--- config.mk ---
export PLATFORM = asap7
export DESIGN_NAME = rv32i_regfile_write_arbiter
export DESIGN_NICKNAME = d
export VERILOG_FILES = /design/src/rtl/rv32i_regfile_write_arbiter.sv
export SDC_FILE = /design/constraint.sdc
export NUM_CORES = 1
export LEC_CHECK = 0
export BUFFER_PORTS_ARGS = -buffer_cell BUFx3_ASAP7_75t_R
export CAP_MARGIN = 20
export CORE_ASPECT_RATIO = 1.5
export CORE_MARGIN = 1.5
export CORE_UTILIZATION = 57
export CORNER = BC
export CTS_CLUSTER_DIAMETER = 25
export DETAILED_ROUTE_END_ITERATION = 12
export PLACE_DENSITY_LB_ADDON = 0.15
export SLEW_MARGIN = 20
export SYNTH_ARGS = -nofsm -noshare
export SYNTH_HDL_FRONTEND = slang
export SYNTH_SLANG_ARGS = --single-unit
--- constraint.sdc ---
# times in ps, capacitances in fF
create_clock -name clk -period 310 [get_ports clk]
set_input_delay 46.5 -clock clk [delete_from_list [all_inputs] [get_ports clk]]
set_output_delay 46.5 -clock clk [all_outputs]
set_load 10 [all_outputs]
--- src/rtl/rv32i_regfile_write_arbiter.sv ---
// Shares the single register-file write port between two writeback requesters.
// Each requester has a one-entry buffer, and a round-robin pointer picks which buffer drains.
module rv32i_regfile_write_arbiter #(
  parameter int NUM_OF_SETS    = 32,
  parameter int DATA_BUS_WIDTH = 32,
  localparam int AW            = $clog2(NUM_OF_SETS)
) (
  input  logic                      clk,
  input  logic                      rst,
  input  logic                      req0_valid,
  input  logic [AW-1:0]             req0_addr,
  input  logic [DATA_BUS_WIDTH-1:0] req0_data,
  output logic                      req0_ready,
  input  logic                      req1_valid,
  input  logic [AW-1:0]             req1_addr,
  input  logic [DATA_BUS_WIDTH-1:0] req1_data,
  output logic                      req1_ready,
  output logic                      rf_wr_enable,
  output logic [AW-1:0]             rf_wr_addr,
  output logic [DATA_BUS_WIDTH-1:0] rf_wr_data,
  output logic [NUM_OF_SETS-1:0]    pend_mask
);

  logic                      buf0_full_r, buf1_full_r;
  logic [AW-1:0]             buf0_addr_r, buf1_addr_r;
  logic [DATA_BUS_WIDTH-1:0] buf0_data_r, buf1_data_r;
  logic                      prio_r;
  logic                      grant0_s, grant1_s;
  logic                      acc0_s, acc1_s;

  function automatic logic [NUM_OF_SETS-1:0] onehot(input logic [AW-1:0] idx);
    logic [NUM_OF_SETS-1:0] v;
    v      = {NUM_OF_SETS{1'b0}};
    v[idx] = 1'b1;
    return v;
  endfunction

  // Grant decision from buffer occupancy and the round-robin pointer only
  always_comb begin
    grant0_s = 1'b0;
    grant1_s = 1'b0;
    case ({buf1_full_r, buf0_full_r})
      2'b01:   grant0_s = 1'b1;
      2'b10:   grant1_s = 1'b1;
      2'b11: begin
        grant0_s = ~prio_r;
        grant1_s = prio_r;
      end
      default: begin
        grant0_s = 1'b0;
        grant1_s = 1'b0;
      end
    endcase
  end

  assign req0_ready = ~buf0_full_r | grant0_s;
  assign req1_ready = ~buf1_full_r | grant1_s;
  assign acc0_s     = req0_valid & req0_ready;
  assign acc1_s     = req1_valid & req1_ready;

  // Write-port mux; everything is held at zero when no buffer is granted
  always_comb begin
    if (grant0_s) begin
      rf_wr_enable = 1'b1;
      rf_wr_addr   = buf0_addr_r;
      rf_wr_data   = buf0_data_r;
    end else if (grant1_s) begin
      rf_wr_enable = 1'b1;
      rf_wr_addr   = buf1_addr_r;
      rf_wr_data   = buf1_data_r;
    end else begin
      rf_wr_enable = 1'b0;
      rf_wr_addr   = {AW{1'b0}};
      rf_wr_data   = {DATA_BUS_WIDTH{1'b0}};
    end
  end

  // Bit 0 is forced low as x0 is never buffered
  always_comb begin
    pend_mask = {NUM_OF_SETS{1'b0}};
    if (buf0_full_r) begin
      pend_mask = pend_mask | onehot(buf0_addr_r);
    end else begin
      pend_mask = pend_mask;
    end
    if (buf1_full_r) begin
      pend_mask = pend_mask | onehot(buf1_addr_r);
    end else begin
      pend_mask = pend_mask;
    end
    pend_mask[0] = 1'b0;
  end

  // Buffer load/drain and round-robin pointer update
  always_ff @(posedge clk or posedge rst) begin
    if (rst) begin
      buf0_full_r <= 1'b0;
      buf1_full_r <= 1'b0;
      buf0_addr_r <= {AW{1'b0}};
      buf1_addr_r <= {AW{1'b0}};
      buf0_data_r <= {DATA_BUS_WIDTH{1'b0}};
      buf1_data_r <= {DATA_BUS_WIDTH{1'b0}};
      prio_r      <= 1'b0;
    end else begin
      if (acc0_s) begin
        // An accepted write to x0 completes the handshake but never occupies the buffer
        buf0_full_r <= (req0_addr != {AW{1'b0}});
        buf0_addr_r <= req0_addr;
        buf0_data_r <= req0_data;
      end else if (grant0_s) begin
        buf0_full_r <= 1'b0;
      end
      if (acc1_s) begin
        buf1_full_r <= (req1_addr != {AW{1'b0}});
        buf1_addr_r <= req1_addr;
        buf1_data_r <= req1_data;
      end else if (grant1_s) begin
        buf1_full_r <= 1'b0;
      end
      if (grant0_s) begin
        prio_r <= 1'b1;
      end else if (grant1_s) begin
        prio_r <= 1'b0;
      end
    end
  end

endmodule

==> results of run 1 <==
flip-flops by register name, summed over array words and instances, names as in the netlist:
name / count
buf0_data_r: 32
buf1_full_r: 1
buf0_full_r: 1
prio_r: 1
buf0_addr_r: 5
buf1_addr_r: 5
buf1_data_r: 32
kinds of logic after synthesis:
family | Yosys count | share of synthesized area (%)
flops | 77 | 45.6
simple gates | 105 | 14.5
other cells | 2 | 0.137
buf+inv | 83 | 9.45
compound gates | 148 | 30.3
routing by layer:
layer  wire length [µm]  GRT usage, %
M5                  133          5.69
M4                  173          3.72
M6                    0             0
M3                  781          20.4
M7                    0             0
M2                  471          19.2
cell usage in the layout (no fill, tap or decap), drive strengths merged, types with 4 or more instances in the layout:
| master | netlist | routed |
|---|---|---|
| DFFASRHQN | 77 | 77 |
| AO22 | 23 | 23 |
| INV | 49 | 55 |
| AND3 | 20 | 20 |
| AOI22 | 37 | 37 |
| AO32 | 10 | 10 |
| OA21 | 37 | 37 |
| OR2 | 38 | 38 |
| NOR2 | 38 | 38 |
| TIEHI | 1 | 77 |
| OR3 | 4 | 4 |
| OAI22 | 37 | 37 |
| BUF | 34 | 167 |
metrics by stage:
step | hold slack [ps] | cells | total power [µW] | cell area, µm²
6_report | 8.41 | 724 | 1950 | 81.8
5_1_grt | 6.48 | 724 | 2000 | 81.8
4_1_cts | 8.32 | 724 | 1960 | 81.8
3_5_place_dp | 40.1 | 708 | 1720 | 80.2
3_3_place_gp | 39.7 | 708 | 1710 | 80.2
2_1_floorplan | 38.7 | 491 | 1510 | 67.4
power by group:
part           internal [µW]  switching [µW]  total [µW]
Combinational            392             717        1110
Sequential               486             118         603
Clock                   96.8             145         242
cell type report:
type | count | area, µm²
flip-flops and latches | 77 | 29.2
multi-input cells | 253 | 28.7
fillers | 575 | 27.8
repair buffers | 157 | 13.9
tie cells | 78 | 3.41
well taps | 94 | 2.74
inverters | 49 | 2.17
clock buffers | 10 | 1.09
clock inverters | 6 | 0.539
path summary, 6_finish.rpt:
| path | depth (start not counted) | from | to |
|---|---|---|---|
| max | 5 | prio_r$_DFFE_PP0P_ | rf_wr_data[4] |
| min in group asynchronous | 2 | rst | buf0_data_r[15]$_DFFE_PP0P_ |
| min | 2 | req0_data[20] | buf0_data_r[20]$_DFFE_PP0P_ |
| max in group asynchronous | 3 | rst | buf0_data_r[8]$_DFFE_PP0P_ |
| max reg2reg | 4 | buf1_full_r$_DFFE_PP0P_ | buf1_data_r[21]$_DFFE_PP0P_ |
| min reg2reg | 1 | buf1_data_r[25]$_DFFE_PP0P_ | buf1_data_r[25]$_DFFE_PP0P_ |
==> results.toml, run 1 <==
[synthesis]
synth_top_area_share_pct = 45.6
synth-async-reset-ratio_pct = 100
ys_ff_latch = 77
yosysMostFrequentCell = "DFFASRHQNx1"
ys.flop_type = "DFFASRHQNx1"
ys_types = 28
yosysSeqAreaShare_pct = 45.6
ys.warnings.count = 1
netlist_instances = 415
yosysTopAreaCell = "DFFASRHQNx1"
synth_commonest_cells = "DFFASRHQNx1 (77), INVx1 (48), NOR2x1 (38), OR2x2 (38)"
netlist_top_cells_area = "DFFASRHQNx1 (46%), AOI22x1 (8.4%), OAI22x1 (8.4%), OA21x2 (5.9%), NOR2x1 (5.2%)"
avgSynthCellArea_um2 = 0.154
synth_area_um2 = 64.1

[drt]
vias = 4966
first_iter_violations = 125
drt_first_pass_iters = 4
wire_per_inst_um = 2.15
viasPerCell = 6.86
ant_nets = 0
routed_wl_mm = 1.56
drc_errors = 0

[power_and_ir_drop]
p_leak_uw = 0.0407
powerDensity_nw_per_um2 = 23900
irDropWorstVdd_v = 0.00610

[cells_and_area]
nets = 703
drive_gt1_share_pct = 40.6
area_growth_pct = 27.7
diodes = 0
fin_util_pct = 74.6

[clock_tree]
root_buffer = "BUFx4"
max-clock-path-buffers = 2
hold_buffers = 0
ctsResizeCount = 0
clk_latency_ps = 46
postCtsSetupBuffers = 0
cts.sinks = 77
htree_levels = 3
path_clk_slew_ps = 22
tritoncts = "built"
cts_buffers = 9

[setup_path]
critPathKind = "reg2out"
cp_top_family = "flip-flops"
crit_required_ps = 264
crit_chain = "NOR2x1 -> OR2x2 -> BUFx6f -> OAI22x1 -> BUFx3"
end_kind = "output port"
crit_arrival_ps = 258
worstPathMaxFanout = 18
cp_slowest_stage_delay_ps = 65
crit_buf_inv = 2
critPathLaunchType = "flip-flop"
reg2reg_slack_ps = 88
slowest_stage = "DFFASRHQNx1"

[global_routing]
grt_pass1_vias = 4679
grt_max_degree = 42
grt_first_pass_wirelength_mm = 2.43
track_usage_pct = 10.0
overflow = 0

[sta]
tns_ps = 0
hold_violations = 0
drv_slew = 0
skew_ps = 2.48
relSlewSlack_pct = 57.4
setup_violations = 0
max_slew.worst_pin.slew_ps = 136
fmax_ghz = 3.29
timing.final.crit_share_pct = 98.1
setup_ws_ps = 5.78
rsz0062_at_grt = "no"
min_period_ps = 304

[floorplan]
start_util_pct = 58.4
fp.dieArea_um2 = 186
die_x_um = 11.7
fp.dieH_um = 16.0
core_um2 = 110
num_io_pins = 150
rows = 47

[job]
cap_violations = 0

[placed_design]
numPortBuffers = 148
place_congestion = 0.569
pre_cts_slack_ps = 64.3
dp_hpwl_mm = 1.21

[worst_hold_path]
min_path_type = "in2reg"

[outcome]
status = "complete, no violations"
No activity file was read; power rests on OpenSTA's default activity.
==> run 2: changes to the inputs <==
--- a/config.mk
+++ b/config.mk
@@ -13,7 +13,9 @@
 export CORNER = BC
 export CTS_CLUSTER_DIAMETER = 25
 export DETAILED_ROUTE_END_ITERATION = 12
+export GPL_ROUTABILITY_DRIVEN = 0
 export PLACE_DENSITY_LB_ADDON = 0.15
+export RECOVER_POWER = 50
 export SLEW_MARGIN = 20
 export SYNTH_ARGS = -nofsm -noshare
 export SYNTH_HDL_FRONTEND = slang
==> run 2 against run 1 <==
Sequential share of layout area increased by 0.070 points. Via count is 0.18% higher. Setup slack barely moved. Critical path depth unchanged. Worst hold slack is essentially flat. Combinational power about the same. Utilization down 0.15 points. Largest cell class unchanged. Largest power group unchanged.
==> results.toml, run 2 (synthesis gave the netlist of run 1 again) <==
[outcome]
status = "complete, no violations"

[global_routing]
grt_max_degree = 42
track_usage_pct = 10.0
grt_first_pass_wirelength_mm = 2.43
use_m4_pct = 3.72
grt_pass1_vias = 4679
top_usage_layer = "M3"
overflow = 0
grt_use_m2_pct = 19.2
grt_use_m3_pct = 20.4

[cells_and_area]
area_growth_pct = 27.5
regArea_um2 = 29.2
multi_input_area_um2 = 28.7
fillers = 577
drive_gt1_share_pct = 40.3
nets = 703
diodes = 0
final_cell_mix = "BUFx3 (153), DFFASRHQNx1 (77), TIEHIx1 (77)"
largestRegisters = "buf0_data_r: 32 flops, buf1_data_r: 32 flops"
fin_util_pct = 74.5
layout_commonest_cell = "BUFx3"

[setup_path]
r2r-start = "prio_r$_DFFE_PP0P_"
critPathKind = "reg2out"
reg2regPathDepth = 3
critPathLaunchType = "flip-flop"
end_kind = "output port"
crit_arrival_ps = 258
rr_endpoint = "buf0_data_r[28]$_DFFE_PP0P_"
crit_required_ps = 264
reg2reg_slack_ps = 56
worstPathMaxFanout = 18
slowest_stage = "DFFASRHQNx1"
cp_slowest_stage_delay_ps = 65
crit_chain = "NOR2x1 -> OR2x2 -> BUFx6f -> OAI22x1 -> BUFx3"

[clock_tree]
htree_levels = 3
tritoncts = "built"
path_clk_slew_ps = 22
root_buffer = "BUFx4"
max-clock-path-buffers = 2
postCtsSetupBuffers = 0
hold_buffers = 0
ctsResizeCount = 0
clk_latency_ps = 46
cts_buffers = 9
cts.sinks = 77

[sta]
skew_ps = 2.49
hold_violations = 0
rsz0062_at_grt = "no"
setup_violations = 0
min_period_ps = 304
timing.final.crit_share_pct = 98.1
drv_slew = 0
tns_ps = 0
relSlewSlack_pct = 21.2
max_slew.worst_pin.slew_ps = 252
fmax_ghz = 3.29

[worst_hold_path]
worstHoldStart = "req0_data[20]"
min_path_type = "in2reg"
hold_depth = 2
min_to = "buf0_data_r[20]$_DFFE_PP0P_"

[drt]
m2Wirelength_um = 472
drc_errors = 0
viasPerCell = 6.87
first_iter_violations = 123
routed_wl_mm = 1.56
wl_m3_um = 782
wire_per_inst_um = 2.16
m4WireLength_um = 172
ant_nets = 0
vias = 4975
drt_first_pass_iters = 4

[power_and_ir_drop]
powerDensity_nw_per_um2 = 23900
irDropWorstVdd_v = 0.00610
p_leak_uw = 0.0405

[floorplan]
die_x_um = 11.7
start_util_pct = 58.4
fp.dieArea_um2 = 186
core_um2 = 110
num_io_pins = 150
fp.dieH_um = 16.0
rows = 47

[placed_design]
numPortBuffers = 148
dp_hpwl_mm = 1.21

[job]
cap_violations = 0
[run 2: cell count changes in the layout (fill, tap and decap cells not counted)]
cell / before / now
BUFx2: 0 / 2
BUFx3: 154 / 153
BUFx6f: 3 / 2
INVx1: 47 / 48
INVx2: 2 / 1
NAND2x1: 1 / 2
NAND2x2: 1 / 0
[run 2: final cells by class]
type / instances / area share (%)
clock buffers: 10 / 1.34
clock inverters: 6 / 0.661
inverters: 49 / 2.64
multi-input cells: 253 / 35.1
flip-flops and latches: 77 / 35.8
well taps: 94 / 3.36
tie cells: 78 / 4.18
repair buffers: 157 / 16.9
[run 2: how the worst max path moves through the flow]
| stage | from | to | cells past startpoint |
|---|---|---|---|
| 6_report | prio_r$_DFFE_PP0P_ | rf_wr_data[4] | 5 |
| 3_3_place_gp | prio_r$_DFFE_PP0P_ | rf_wr_data[1] | 5 |
| 5_1_grt | prio_r$_DFFE_PP0P_ | rf_wr_data[1] | 5 |
| 2_1_floorplan | buf0_full_r$_DFFE_PP0P_ | rf_wr_addr[0] | 6 |
| 3_5_place_dp | prio_r$_DFFE_PP0P_ | rf_wr_data[0] | 5 |
| 4_1_cts | prio_r$_DFFE_PP0P_ | rf_wr_data[4] | 5 |
[run 2: per-stage QoR]
| step | worst slack, ps | std cells | area, µm² | total power (µW) | hold WS, ps |
|---|---|---|---|---|---|
| final | 5.79 | 724 | 81.6 | 1950 | 8.41 |
| after global routing | 0.727 | 724 | 81.6 | 2000 | 6.48 |
| after CTS | 10.6 | 724 | 81.8 | 1960 | 8.32 |
| after detailed placement | 64.3 | 708 | 80.2 | 1720 | 40.1 |
| after global placement | 68.3 | 708 | 80.2 | 1710 | 39.7 |
| after floorplan | 98.7 | 491 | 67.4 | 1510 | 38.7 |
[run 2: worst max-delay path: cells and delay by family (launching register included)]
family                 cells  cell delay (ps)
buffers and inverters      2               51
AO/OA/AOI/OAI              1               17
flip-flops                 1               65
AND/OR/NAND/NOR            2               62
[run 2: routing by layer]
metal	share of wire (%)	up-vias
M6	0	0
M4	11	90
M1	-	1802
M7	0	-
M3	50	409
M5	8.5	0
M2	30	2674
[run 2: where the power goes]
| part | switching, µW | internal, µW | leakage (µW) |
|---|---|---|---|
| Combinational | 716 | 392 | 0.0299 |
| Sequential | 118 | 486 | 0.00943 |
| Clock | 145 | 96.9 | 0.00124 |
| Total | 979 | 976 | 0.0405 |
==> run 3: changes to the inputs <==
--- a/config.mk
+++ b/config.mk
@@ -5,11 +5,12 @@
 export SDC_FILE = /design/constraint.sdc
 export NUM_CORES = 1
 export LEC_CHECK = 0
+export ABC_AREA = 1
 export BUFFER_PORTS_ARGS = -buffer_cell BUFx3_ASAP7_75t_R
 export CAP_MARGIN = 20
 export CORE_ASPECT_RATIO = 1.5
 export CORE_MARGIN = 1.5
-export CORE_UTILIZATION = 57
+export CORE_UTILIZATION = 60
 export CORNER = BC
 export CTS_CLUSTER_DIAMETER = 25
 export DETAILED_ROUTE_END_ITERATION = 12
==> run 3 against run 2 <==
Combinational power about the same. Die area up 13%. Worst hold slack got worse by 1.4 ps. Non-clock buffer count grew 3. Clock-buffer cell count increased by 1. Design area up 17%. Flip-flop and latch count is the same. Critical endpoint is now rf_wr_data[17]. Largest cell class is now multi-input gates. Highest routed layer unchanged.
==> results.toml, run 3 <==
[outcome]
status = "complete, no violations"

[clock_tree]
cts.sinks = 77
postCtsSetupBuffers = 0
ctsResizeCount = 0
root_buffer = "BUFx4"
hold_buffers = 0
max-clock-path-buffers = 2
clk_latency_ps = 47
path_clk_slew_ps = 19
cts_buffers = 9
tritoncts = "built"
htree_levels = 3

[sta]
tns_ps = 0
timing.final.crit_share_pct = 94.8
skew_ps = 3.43
rsz0062_at_grt = "no"
relSlewSlack_pct = 8.52
min_period_ps = 294
hold_violations = 0
setup_ws_ps = 16.0
max_slew.worst_pin.slew_ps = 293
setup_violations = 0
fmax_ghz = 3.40
drv_slew = 0

[floorplan]
core_um2 = 129
rows = 51
die_x_um = 12.4
fp.dieArea_um2 = 211
num_io_pins = 150
start_util_pct = 61.5
fp.dieH_um = 17.1

[cells_and_area]
fillers = 752
nets = 889
area_growth_pct = 20.5
drive_gt1_share_pct = 23.8
final_cell_mix = "NAND2x1 (236), BUFx3 (156), INVx1 (84)"
largestRegisters = "buf0_data_r: 32 flops, buf1_data_r: 32 flops"
multi_input_area_um2 = 40.1
diodes = 0
postLayoutCellArea_um2 = 95.4
layout_commonest_cell = "NAND2x1"
regArea_um2 = 29.2

[drt]
m4WireLength_um = 204
viasPerCell = 6.24
routed_wl_mm = 1.76
drt_first_pass_iters = 3
drc_errors = 0
m2Wirelength_um = 508
wire_per_inst_um = 1.92
ant_nets = 0
first_iter_violations = 114
vias = 5729
wl_m3_um = 927

[setup_path]
end_kind = "output port"
cp_slowest_stage_delay_ps = 79
worstPathMaxFanout = 20
crit_arrival_ps = 248
crit_required_ps = 264
critPathLaunchType = "flip-flop"
crit_chain = "INVx5 -> AO21x1 -> BUFx3 -> OAI22x1 -> BUFx3"
cp_common_cell = "BUFx3"
slowest_stage = "DFFASRHQNx1"
critPathKind = "reg2out"

[placed_design]
numPortBuffers = 148
placed_cell_area_um2 = 94.0
dp_hpwl_mm = 1.37
pre_cts_slack_ps = 73.1

[power_and_ir_drop]
irDropWorstVdd_v = 0.00642
powerDensity_nw_per_um2 = 20400
p_leak_uw = 0.0484

[synthesis]
synth_top_area_share_pct = 36.9
yosysTopAreaCell = "DFFASRHQNx1"
ys.flop_type = "DFFASRHQNx1"
ys_ff_latch = 77
synth_area_um2 = 79.1
avgSynthCellArea_um2 = 0.131
yosysMostFrequentCell = "NAND2x1"
netlist_instances = 604
synth-async-reset-ratio_pct = 100
ys.warnings.count = 1
netlist_top_cells_area = "DFFASRHQNx1 (37%), NAND2x1 (26%), OAI21x1 (11%), OAI22x1 (7.6%), INVx1 (4.7%)"
yosysSeqAreaShare_pct = 36.9
synth_commonest_cells = "NAND2x1 (236), INVx1 (85), DFFASRHQNx1 (77), OAI21x1 (76), OAI22x1 (41)"
ys_types = 25

[global_routing]
grt_max_degree = 48
track_usage_pct = 10.2
grt_pass1_vias = 5643
grt_first_pass_wirelength_mm = 2.75
overflow = 0

[job]
cap_violations = 0

[worst_hold_path]
min_path_type = "in2reg"
## run 3: cell count changes after synthesis, sizes merged, moves of 36 or more
| cell | before | now |
|---|---|---|
| NAND2 | 2 | 241 |
| OAI21 | 0 | 76 |
| INV | 49 | 93 |
| AOI22 | 37 | 0 |
| OA21 | 37 | 1 |
| OR2 | 38 | 2 |
## run 3: per-stage QoR
step	hold slack, ps	std cells	total power (µW)	utilization, %
6_report	7.05	918	1950	74.1
5_1_grt	5.50	918	2000	74.1
4_1_cts	5.84	918	1950	74.2
3_5_place_dp	48.9	902	1730	73.1
3_3_place_gp	48.2	902	1710	73.1
2_1_floorplan	44.4	680	1560	-
## run 3: cell type report
cell class	count	share of cell area, %
Clock buffer	11	1.12
Sequential cell	77	30.6
Tap cell	102	3.12
Tie cell	78	3.58
Timing Repair Buffer	160	14.6
Multi-Input combinational cell	392	42.1
Clock inverter	5	0.443
Inverter	93	4.45
## run 3: where the power goes
part	leakage [µW]	internal (µW)	switching, µW
Combinational	0.0384	337	807
Clock	0.00108	87.5	139
Sequential	0.00890	461	114
Total	0.0484	885	1060
## run 3: worst max-delay path: cells and delay by family (launching register included)
kind / cells / cell delay (ps)
flip-flops: 1 / 79
buffers and inverters: 3 / 69
AO/OA/AOI/OAI: 2 / 39
## run 3: logic make-up (layout without fill, tap and decap cells)
group / after synthesis / after routing / synth area share [%]
other: 2 / 78 / 0.111
buffers and inverters: 133 / 269 / 12.3
AO/OA/AOI/OAI: 121 / 121 / 19.3
flip-flops: 77 / 77 / 36.9
AND/OR/NAND/NOR: 271 / 271 / 31.4
## run 3: path summary, 6_finish.rpt
check                                                 start                          end  slack (ps)  depth (start not counted)
worst min-delay path                             req0_valid      buf0_full_r$_DFFE_PP0P_           7                          3
worst max register to register      buf0_full_r$_DFFE_PP0P_  buf1_data_r[16]$_DFFE_PP0P_          73                          5
worst max-delay path                buf0_full_r$_DFFE_PP0P_               rf_wr_data[17]          16                          5
min in group asynchronous                               rst  buf1_data_r[12]$_DFFE_PP0P_          70                          2
max in group asynchronous                               rst  buf1_data_r[23]$_DFFE_PP0P_         112                          3
worst min register to register  buf1_data_r[10]$_DFFE_PP0P_  buf1_data_r[10]$_DFFE_PP0P_          49                          3
## run 3: metal layers
layer / vias to the layer above / share of wire, % / global-route usage, %
M1: 2196 / - / -
M2: 3035 / 29 / 19.0
M3: 400 / 53 / 22.5
M4: 98 / 12 / 3.80
M5: 0 / 6.7 / 4.23
M6: 0 / 0 / 0
M7: - / 0 / 0
